`src/rtl/bsg_div_iterative_nr.sv`:
```
// Iterative non-restoring integer divider, signed or unsigned, retiring
// bits_per_iter_p quotient bits per cycle behind a ready/valid-in, valid/yumi-out handshake.
module bsg_div_iterative_nr #(
  parameter int width_p         = 64,
  parameter int bits_per_iter_p = 1
) (
  input  logic               clk_i,
  input  logic               reset_n_i,
  output logic               ready_o,
  input  logic [width_p-1:0] dividend_i,
  input  logic [width_p-1:0] divisor_i,
  input  logic               signed_i,
  input  logic               v_i,
  output logic [width_p-1:0] quotient_o,
  output logic [width_p-1:0] remainder_o,
  output logic               dbz_o,
  output logic               v_o,
  input  logic               yumi_i
);

  localparam int iters_lp = width_p / bits_per_iter_p;
  localparam int cnt_w_lp = (iters_lp > 1) ? $clog2(iters_lp) : 1;
  localparam logic [cnt_w_lp-1:0] last_cnt_lp = cnt_w_lp'(iters_lp - 1);

  typedef enum logic [2:0] {eIdle, ePre, eCal, eFix, eDone} state_e;

  state_e state_r, state_n;

  logic [width_p-1:0]  dvd_raw_r, dvs_raw_r;
  logic                signed_r;
  logic [width_p-1:0]  dvs_r, quo_r;
  logic [width_p:0]    rem_r;
  logic                sign_q_r, sign_r_r, dbz_r;
  logic [cnt_w_lp-1:0] cnt_r;

  logic                dvd_neg, dvs_neg;
  logic [width_p-1:0]  dvd_mag, dvs_mag;
  logic [width_p:0]    rem_step;
  logic [width_p-1:0]  quo_step;
  logic [width_p-1:0]  rem_lo, rem_fix, quo_fix;

  always_ff @(posedge clk_i or negedge reset_n_i) begin
    if (!reset_n_i) state_r <= eIdle;
    else            state_r <= state_n;
  end

  always_comb begin
    state_n = state_r;
    ready_o = 1'b0;
    v_o     = 1'b0;
    case (state_r)
      eIdle: begin
        ready_o = 1'b1;
        if (v_i) state_n = ePre;
      end
      ePre:  state_n = eCal;
      eCal:  if (cnt_r == last_cnt_lp) state_n = eFix;
      eFix:  state_n = eDone;
      eDone: begin
        v_o = 1'b1;
        if (yumi_i) state_n = eIdle;
      end
      default: state_n = eIdle;
    endcase
  end

  // Partial remainder is kept one bit wider than the operands; intermediate
  // wrap-around is harmless because every post-step value fits in (-dvs, dvs).
  always_comb begin
    dvd_neg  = signed_r & dvd_raw_r[width_p-1];
    dvs_neg  = signed_r & dvs_raw_r[width_p-1];
    dvd_mag  = dvd_neg ? -dvd_raw_r : dvd_raw_r;
    dvs_mag  = dvs_neg ? -dvs_raw_r : dvs_raw_r;
    rem_step = rem_r;
    quo_step = quo_r;
    for (int i = 0; i < bits_per_iter_p; i++) begin
      rem_step = rem_step[width_p]
               ? {rem_step[width_p-1:0], quo_step[width_p-1]} + {1'b0, dvs_r}
               : {rem_step[width_p-1:0], quo_step[width_p-1]} - {1'b0, dvs_r};
      quo_step = {quo_step[width_p-2:0], ~rem_step[width_p]};
    end
    rem_lo  = rem_r[width_p] ? rem_r[width_p-1:0] + dvs_r : rem_r[width_p-1:0];
    rem_fix = sign_r_r ? -rem_lo : rem_lo;
    quo_fix = sign_q_r ? -quo_r : quo_r;
  end

  always_ff @(posedge clk_i or negedge reset_n_i) begin
    if (!reset_n_i) begin
      dvd_raw_r   <= '0;
      dvs_raw_r   <= '0;
      signed_r    <= 1'b0;
      dvs_r       <= '0;
      quo_r       <= '0;
      rem_r       <= '0;
      sign_q_r    <= 1'b0;
      sign_r_r    <= 1'b0;
      dbz_r       <= 1'b0;
      cnt_r       <= '0;
      quotient_o  <= '0;
      remainder_o <= '0;
      dbz_o       <= 1'b0;
    end else begin
      case (state_r)
        eIdle: if (v_i) begin
          dvd_raw_r <= dividend_i;
          dvs_raw_r <= divisor_i;
          signed_r  <= signed_i;
        end
        ePre: begin
          quo_r    <= dvd_mag;
          dvs_r    <= dvs_mag;
          rem_r    <= '0;
          sign_q_r <= dvd_neg ^ dvs_neg;
          sign_r_r <= dvd_neg;
          dbz_r    <= (dvs_raw_r == '0);
          cnt_r    <= '0;
        end
        eCal: begin
          rem_r <= rem_step;
          quo_r <= quo_step;
          cnt_r <= cnt_r + cnt_w_lp'(1);
        end
        eFix: begin
          // Divide-by-zero follows RISC-V: all-ones quotient, dividend as remainder.
          if (dbz_r) begin
            quotient_o  <= '1;
            remainder_o <= dvd_raw_r;
            dbz_o       <= 1'b1;
          end else begin
            quotient_o  <= quo_fix;
            remainder_o <= rem_fix;
            dbz_o       <= 1'b0;
          end
        end
        default: ;
      endcase
    end
  end

  yumi_needs_valid: assert property (@(posedge clk_i) disable iff (!reset_n_i) yumi_i |-> v_o);

endmodule
```
`config.mk`:
```
export PLATFORM = asap7
export DESIGN_NAME = bsg_div_iterative_nr
export DESIGN_NICKNAME = d
export VERILOG_FILES = /design/src/rtl/bsg_div_iterative_nr.sv
export SDC_FILE = /design/constraint.sdc
export NUM_CORES = 1
export LEC_CHECK = 0
export ABC_CLOCK_PERIOD_IN_PS = 838
export BUFFER_PORTS_ARGS = -buffer_cell BUFx4_ASAP7_75t_R
export CORE_ASPECT_RATIO = 0.75
export CORE_MARGIN = 0.5
export CORE_UTILIZATION = 45
export CORNER = TC
export DETAILED_ROUTE_END_ITERATION = 12
export GPL_TIMING_DRIVEN = 0
export PLACE_DENSITY_LB_ADDON = 0.15
export SLEW_MARGIN = 20
export SYNTH_ARGS = -nofsm -noshare
export SYNTH_HDL_FRONTEND = slang
export SYNTH_SLANG_ARGS = --single-unit
```
`constraint.sdc`:
```
# times in ps, capacitances in fF
create_clock -name clk_i -period 838 [get_ports clk_i]
set_clock_uncertainty 15 [all_clocks]
set_input_delay 83.8 -clock clk_i [delete_from_list [all_inputs] [get_ports clk_i]]
set_output_delay 83.8 -clock clk_i [all_outputs]
set_load 5 [all_outputs]
```
==> flow_metrics.env, run 1 <==
export IMPL_slew_headroom_pct=17.37
export IMPL_critPathKind="reg -> reg"
export IMPL_setup_violations=0
export IMPL_wl_mm=24.02
export IMPL_grt_pass1_vias=48720
export IMPL_maxCapViolCount=0
export IMPL_clock_path_buffers=3
export IMPL_worst_endpoint_arrival_ps=870
export IMPL_syn_area_per_cell_um2=0.1290
export IMPL_ys_types=48
export IMPL_clkLatencyLatePin_ps=100
export IMPL_synthToLayoutAreaGrowth_pct=12.67
export IMPL_ioPinCount=264
export IMPL_maxSlewViolCount=0
export IMPL_die_x_um=45.73
export IMPL_drtAntennaViolNets=0
export IMPL_ys_ff_latch=463
export IMPL_avgRoutedWirePerCell_um=3.717
export IMPL_cts_tree="built"
export IMPL_cts_buffers=28
export IMPL_synth_area_top_cells="DFFASRHQNx1 (26%), XNOR2x2 (8.3%), AO21x1 (7.8%), AND2x2 (4.2%), XOR2x2 (4.2%)"
export IMPL_avgViaCountPerCell=9.208
export IMPL_grt_max_degree=104
export IMPL_period_needed_ps=813.6
export IMPL_hold_viol_final=0
export IMPL_critPathRequiredTime_ps=895
export IMPL_start_util_pct=45.16
export IMPL_netSwitchingFraction_pct=27.24
export IMPL_drt_pass1_iter_count=8
export IMPL_grtUsageTotal_pct=17.50
export IMPL_max_freq_ghz=1.229
export IMPL_vias=59510
export IMPL_core_um2=1495
export IMPL_clock_sinks=463
export IMPL_startpoint_type="flip-flop"
export IMPL_ir_drop_mv=1.991
export IMPL_outcome="complete, no violations"
export IMPL_hpwlAfterDp_mm=19.59
export IMPL_timing_critical_path_mode_cell="BUFx2"
export IMPL_critPathMaxStageDelay_ps=64
export IMPL_end_kind="flip-flop"
export IMPL_whs_ps=8.808
export IMPL_yosys_area_top_type="DFFASRHQNx1"
export IMPL_synth_top_cell_area_share_pct=25.99
export IMPL_min_path_type="in -> reg"
export IMPL_critPathMaxFanout=10
export IMPL_syn_area_um2=675.3
export IMPL_grt_first_pass_wirelength_mm=32.81
export IMPL_drt_iter0_drc=1717
export IMPL_cts_root_buf="BUFx16f"
export IMPL_async_reset_ff_share_pct=100.0
export IMPL_rsz0062_at_grt="no"
export IMPL_slowest_stage="BUFx2"
export IMPL_postCtsSetupRepairBufs=0
export IMPL_die_area_um2=1580
export IMPL_diodes=0
export IMPL_synthFlopType="DFFASRHQNx1"
export IMPL_p_seq_share_pct=38.6
export IMPL_p_switching_uw=310.8
export IMPL_path_cells="BUFx2, INVx1, BUFx2, BUFx2, BUFx2, BUFx2, BUFx2, BUFx2, OA211x2, NOR3x1, AND5x1, AO21x2, OA211x2, XOR2x2, AO21x1"
export IMPL_drive_above_1_share_pct=37.03
export IMPL_pwr_share_clk_pct=55.9
export IMPL_clk_pin_slew_ps=18
export IMPL_p_leak_uw=0.8744
export IMPL_ys_seq_area_share_pct=25.99
export IMPL_power_density_nw_per_um2=1500
export IMPL_h_tree_depth=1
export IMPL_fp_row_count=124
export IMPL_min_period_over_period_pct=97.09
export IMPL_drc=0
export IMPL_die_h_um=34.55
export IMPL_ys_warn_count=1
export IMPL_syn_instance_count=5234
export IMPL_p_int_uw=829.4
export IMPL_port_buffers=263
export IMPL_nets=6267
export IMPL_gp_congestion=0.6757
export IMPL_tns_ps=0
export IMPL_p_comb_share_pct=5.5
export IMPL_overflow=0
export IMPL_tightest_slew_ps=264.4
==> cell usage after synthesis, types with 39 or more instances <==
library cell and count:
AOI22x1 83, AOI211x1 39, DFFASRHQNx1 463, OR2x2 127
NAND2x1 296, AO221x1 44, XOR2x2 175, NOR2x1 273
OAI21x1 129, MAJx2 71, AND5x1 67, AO22x1 57
AO21x1 602, OR3x1 162, NAND3x1 51, BUFx2 368
OA21x2 163, OR4x1 107, OAI22x1 88, OA22x2 45
AOI21x1 67, OA211x2 111, AND3x1 250, AND4x1 233
INVx1 303, AND2x2 328, XNOR2x2 348
==> worst paths after layout <==
check	start	end	slack (ps)	cells after the start
setup / recovery	rem_r[64]	remainder_o[56]	24	15
hold / removal	v_i	state_r[0]	9	3
max in group asynchronous	reset_n_i	dvs_r[38]	549	7
setup reg to reg	rem_r[64]	remainder_o[56]	24	15
hold reg to reg	remainder_o[32]	remainder_o[32]	41	1
min in group asynchronous	reset_n_i	quotient_o[4]	26	4
==> cell usage in the layout (no fill, tap or decap), types with 39 or more instances in the layout <==
master and n:
AND2x2 328, AND3x1 250, AND4x1 233, AND5x1 67
AO21x1 602, AO221x1 44, AO22x1 57, AOI211x1 39
AOI21x1 67, AOI22x1 83, BUFx2 507, BUFx4 262
DFFASRHQNx1 463, INVx1 303, MAJx2 71, NAND2x1 296
NAND3x1 51, NOR2x1 273, OA211x2 111, OA21x2 163
OA22x2 45, OAI21x1 129, OAI22x1 88, OR2x2 127
OR3x1 162, OR4x1 107, TIEHIx1 463, XNOR2x2 348
XOR2x2 175
==> kinds of logic after synthesis <==
| group | after synthesis | share of synthesized area, % |
|---|---|---|
| other | 1 | 0.006477 |
| adders and majority gates | 73 | 1.440 |
| xor gates and xnor gates | 526 | 12.50 |
| and+or+nand+nor | 1948 | 27.24 |
| AOI/OAI and AO/OA | 1545 | 26.77 |
| buffers and inverters | 678 | 6.048 |
| DFF | 463 | 25.99 |
==> metal layers <==
metal  vias to the layer above  GRT usage, %  wire (µm)
M4                         491         10.06       4433
M6                           0             0         15
M2                       33320         43.34       8911
M7                           -             0          0
M1                       20120             -          -
M3                        5565         30.93      10210
M5                          15         2.023        455
==> worst max-delay path: cells and delay by family, from the launching register on <==
kind	cells	cell delay (ps)
AOI/OAI and AO/OA	4	161
DFF	1	56
xor gates and xnor gates	1	35
buffers and inverters	8	413
and+or+nand+nor	2	79
==> registers in the layout (all words and copies together) (netlist names), 3 cells and up <==
signal	cells
rem_r	65
dvd_raw_r	64
dvs_r	64
dvs_raw_r	64
quo_r	64
quotient_o	64
remainder_o	64
cnt_r	6
state_r	3
==> power by group through the flow <==
stage	clock [µW]	sequential, µW	combinational (µW)
final	638	440	63.0
after global routing	661	440	67.0
after CTS	640	441	60.4
after detailed placement	0	452	49.6
after global placement	0	456	46.0
after floorplan	0	452	15.4
==> repair_timing <==
item | 4_1_cts | 5_1_grt
gates resized for setup | 0 | 0
hold buffers | 135 | 0
endpoints found under the hold margin | 180 | 0
==> through the flow <==
step	total power, µW	cell area (µm²)	setup slack, ps	std cells	util [%]
3_5_place_dp	502.0	733.7	29.93	6275	49.07
2_1_floorplan	467.8	695.5	152.9	5696	-
6_report	1141	760.8	24.42	6463	50.89
4_1_cts	1141	759.5	25.79	6460	50.80
5_1_grt	1168	760.8	0.8972	6463	50.89
3_3_place_gp	502.1	731.4	30.60	6270	48.92
==> layout make-up <==
class	count	area, µm²
fill	8191	734.3
multi-input combinational	4092	458.9
sequential	463	175.5
timing repair buffer	406	40.31
buffer	375	27.59
tie	463	20.25
inverter	303	13.25
clock buffer	37	13.15
tap	311	9.069
clock inverter	13	2.814
No activity file was read; power rests on OpenSTA's default activity.
==> run 2, diff against run 1 <==
--- a/config.mk
+++ b/config.mk
@@ -5,15 +5,16 @@
 export SDC_FILE = /design/constraint.sdc
 export NUM_CORES = 1
 export LEC_CHECK = 0
-export ABC_CLOCK_PERIOD_IN_PS = 838
+export ABC_CLOCK_PERIOD_IN_PS = 1030
 export BUFFER_PORTS_ARGS = -buffer_cell BUFx4_ASAP7_75t_R
 export CORE_ASPECT_RATIO = 0.75
 export CORE_MARGIN = 0.5
-export CORE_UTILIZATION = 45
+export CORE_UTILIZATION = 50
 export CORNER = TC
 export DETAILED_ROUTE_END_ITERATION = 12
 export GPL_TIMING_DRIVEN = 0
 export PLACE_DENSITY_LB_ADDON = 0.15
+export RECOVER_POWER = 25
 export SLEW_MARGIN = 20
 export SYNTH_ARGS = -nofsm -noshare
 export SYNTH_HDL_FRONTEND = slang
==> constraint.sdc (replaced) <==
# times in ps, capacitances in fF
create_clock -name clk_i -period 1030 [get_ports clk_i]
set_clock_uncertainty 15 [all_clocks]
set_input_delay 103 -clock clk_i [delete_from_list [all_inputs] [get_ports clk_i]]
set_output_delay 103 -clock clk_i [all_outputs]
set_load 5 [all_outputs]
==> flow_metrics.env, run 2 (synthesized netlist as in run 1, its figures left out) <==
export IMPL_drt_pass1_iter_count=6
export IMPL_p_seq_share_pct=42.3
export IMPL_critPathRequiredTime_ps=1107
export IMPL_worst_endpoint_arrival_ps=898
export IMPL_critPathMaxFanout=10
export IMPL_nets=6262
export IMPL_rsz0062_at_grt="no"
export IMPL_critPathKind="reg -> reg"
export IMPL_r2r_start="rem_r[64]"
export IMPL_end_kind="flip-flop"
export IMPL_final_cell_mix="AO21x1 (602), BUFx2 (507), DFFASRHQNx1 (463), TIEHIx1 (463), XNOR2x2 (348)"
export IMPL_rrSetupSlack_ps=209
export IMPL_die_h_um=32.83
export IMPL_diodes=0
export IMPL_maxCapViolCount=0
export IMPL_cts_resized=0
export IMPL_die_x_um=43.43
export IMPL_clock_path_buffers=3
export IMPL_grtUsageTotal_pct=18.86
export IMPL_tns_ps=0
export IMPL_drt_iter0_drc=1728
export IMPL_period_needed_ps=820.7
export IMPL_final_common_cell="AO21x1"
export IMPL_ir_drop_mv=1.311
export IMPL_wl_mm=23.40
export IMPL_reg2reg_to="quo_r[0]"
export IMPL_fp_row_count=117
export IMPL_largest_reg_flops=65
export IMPL_min_period_over_period_pct=79.68
export IMPL_netSwitchingFraction_pct=29.31
export IMPL_power_density_nw_per_um2=1125
export IMPL_drtAntennaViolNets=0
export IMPL_core_um2=1339
export IMPL_outcome="finished with violations"
export IMPL_die_area_um2=1426
export IMPL_avgViaCountPerCell=9.222
export IMPL_cts_buffers=28
export IMPL_violations="slew limit"
export IMPL_min_to="state_r[0]"
export IMPL_crit_start="rem_r[64]"
export IMPL_avgRoutedWirePerCell_um=3.633
export IMPL_drc=0
export IMPL_start_util_pct=50.43
export IMPL_cts_root_buf="BUFx8"
export IMPL_min_from="v_i"
export IMPL_tightest_slew_ps=483.4
export IMPL_vias=59410
export IMPL_hpwlAfterDp_mm=18.97
export IMPL_overflow=0
export IMPL_clock_sinks=463
export IMPL_grt_max_degree=98
export IMPL_clk_pin_slew_ps=18
export IMPL_synthToLayoutAreaGrowth_pct=11.64
export IMPL_worstHoldPathCells=3
export IMPL_p_int_uw=598.7
export IMPL_hold_viol_final=0
export IMPL_p_leak_uw=0.8640
export IMPL_maxSlewViolCount=397
export IMPL_cts_tree="built"
export IMPL_gp_congestion=0.6889
export IMPL_min_path_type="in -> reg"
export IMPL_whs_ps=9.823
export IMPL_setup_violations=0
export IMPL_port_buffers=263
export IMPL_grt_pass1_vias=49070
export IMPL_grt_first_pass_wirelength_mm=32.25
export IMPL_p_switching_uw=248.5
export IMPL_p_comb_share_pct=5.6
export IMPL_pwr_share_clk_pct=52.1
export IMPL_largest_register="rem_r"
export IMPL_drive_above_1_share_pct=37.00
export IMPL_place_area_um2=733.2
export IMPL_stdcell_area_um2=753.9
export IMPL_h_tree_depth=1
export IMPL_ioPinCount=264
export IMPL_startpoint_type="flip-flop"
export IMPL_r2r_cells=18
export IMPL_clkLatencyLatePin_ps=113
export IMPL_slew_headroom_pct=-51.05
export IMPL_max_freq_ghz=1.219
## run 2: changes by cell type in the layout (fill, tap and decap cells not counted), sizes merged
cell     change
BUF          -4
INV          +3
CKINVDC      -2
## run 2: metrics by stage
step                      std cells  total power (µW)  setup WS [ps]  utilization, %
final                          6442             848.0          209.3           56.30
after global routing           6442             869.1          195.1           56.30
after CTS                      6431             849.6          223.1           56.37
after detailed placement       6257             408.3          224.1           54.75
after global placement         6252             408.4          226.4           54.58
after floorplan                5696             380.7          344.9               -
## run 2: worst max-delay path by stage
stage / endpoint / slack (ps) / cells past startpoint
3_5_place_dp: quo_r[0] / 224 / 18
3_3_place_gp: quo_r[0] / 226 / 18
4_1_cts: quo_r[0] / 223 / 18
2_1_floorplan: remainder_o[41] / 345 / 16
5_1_grt: quo_r[0] / 195 / 18
6_report: quo_r[0] / 209 / 18
## run 2: repair_timing
item / 4_1_cts / 5_1_grt
setup buffers: 0 / 0
hold buffers: 122 / 9
hold endpoints to repair: 190 / 9
## run 2: layout make-up
class | instances | area [µm²]
Tie cell | 463 | 20.25
Sequential cell | 463 | 175.5
Clock buffer | 38 | 10.37
Fill cell | 7495 | 585.2
Buffer | 375 | 27.59
Tap cell | 293 | 8.544
Inverter | 303 | 13.25
Multi-Input combinational cell | 4092 | 458.9
Clock inverter | 14 | 2.391
Timing Repair Buffer | 401 | 37.12
## run 2: per-layer routing
metal / wire length, µm / global-route usage, %
M3: 9958 / 33.27
M2: 8143 / 45.44
M6: 76 / 0.4009
M5: 592 / 2.876
M4: 4629 / 11.63
M7: 0 / 0
## run 2: power groups by stage
stage	registers (µW)	logic [µW]	clock network (µW)
5_1_grt	358	50.4	461
2_1_floorplan	368	12.6	0
6_report	358	47.3	442
3_5_place_dp	368	40.3	0
4_1_cts	358	48.3	443
3_3_place_gp	371	37.4	0
## run 2: critical path, stage by stage, from the launching register on
cell         delay [ps]
DFFASRHQNx1          56
BUFx2                34
INVx1                31
BUFx2                53
BUFx3                51
BUFx2                65
NOR2x1               33
XNOR2x2              38
FAx1                 30
MAJx2                41
MAJx2                32
OA211x2              42
OA211x2              44
OAI21x1              31
OA211x2              41
OR3x1                44
AND4x1               41
OA21x2               34
AO32x1               29
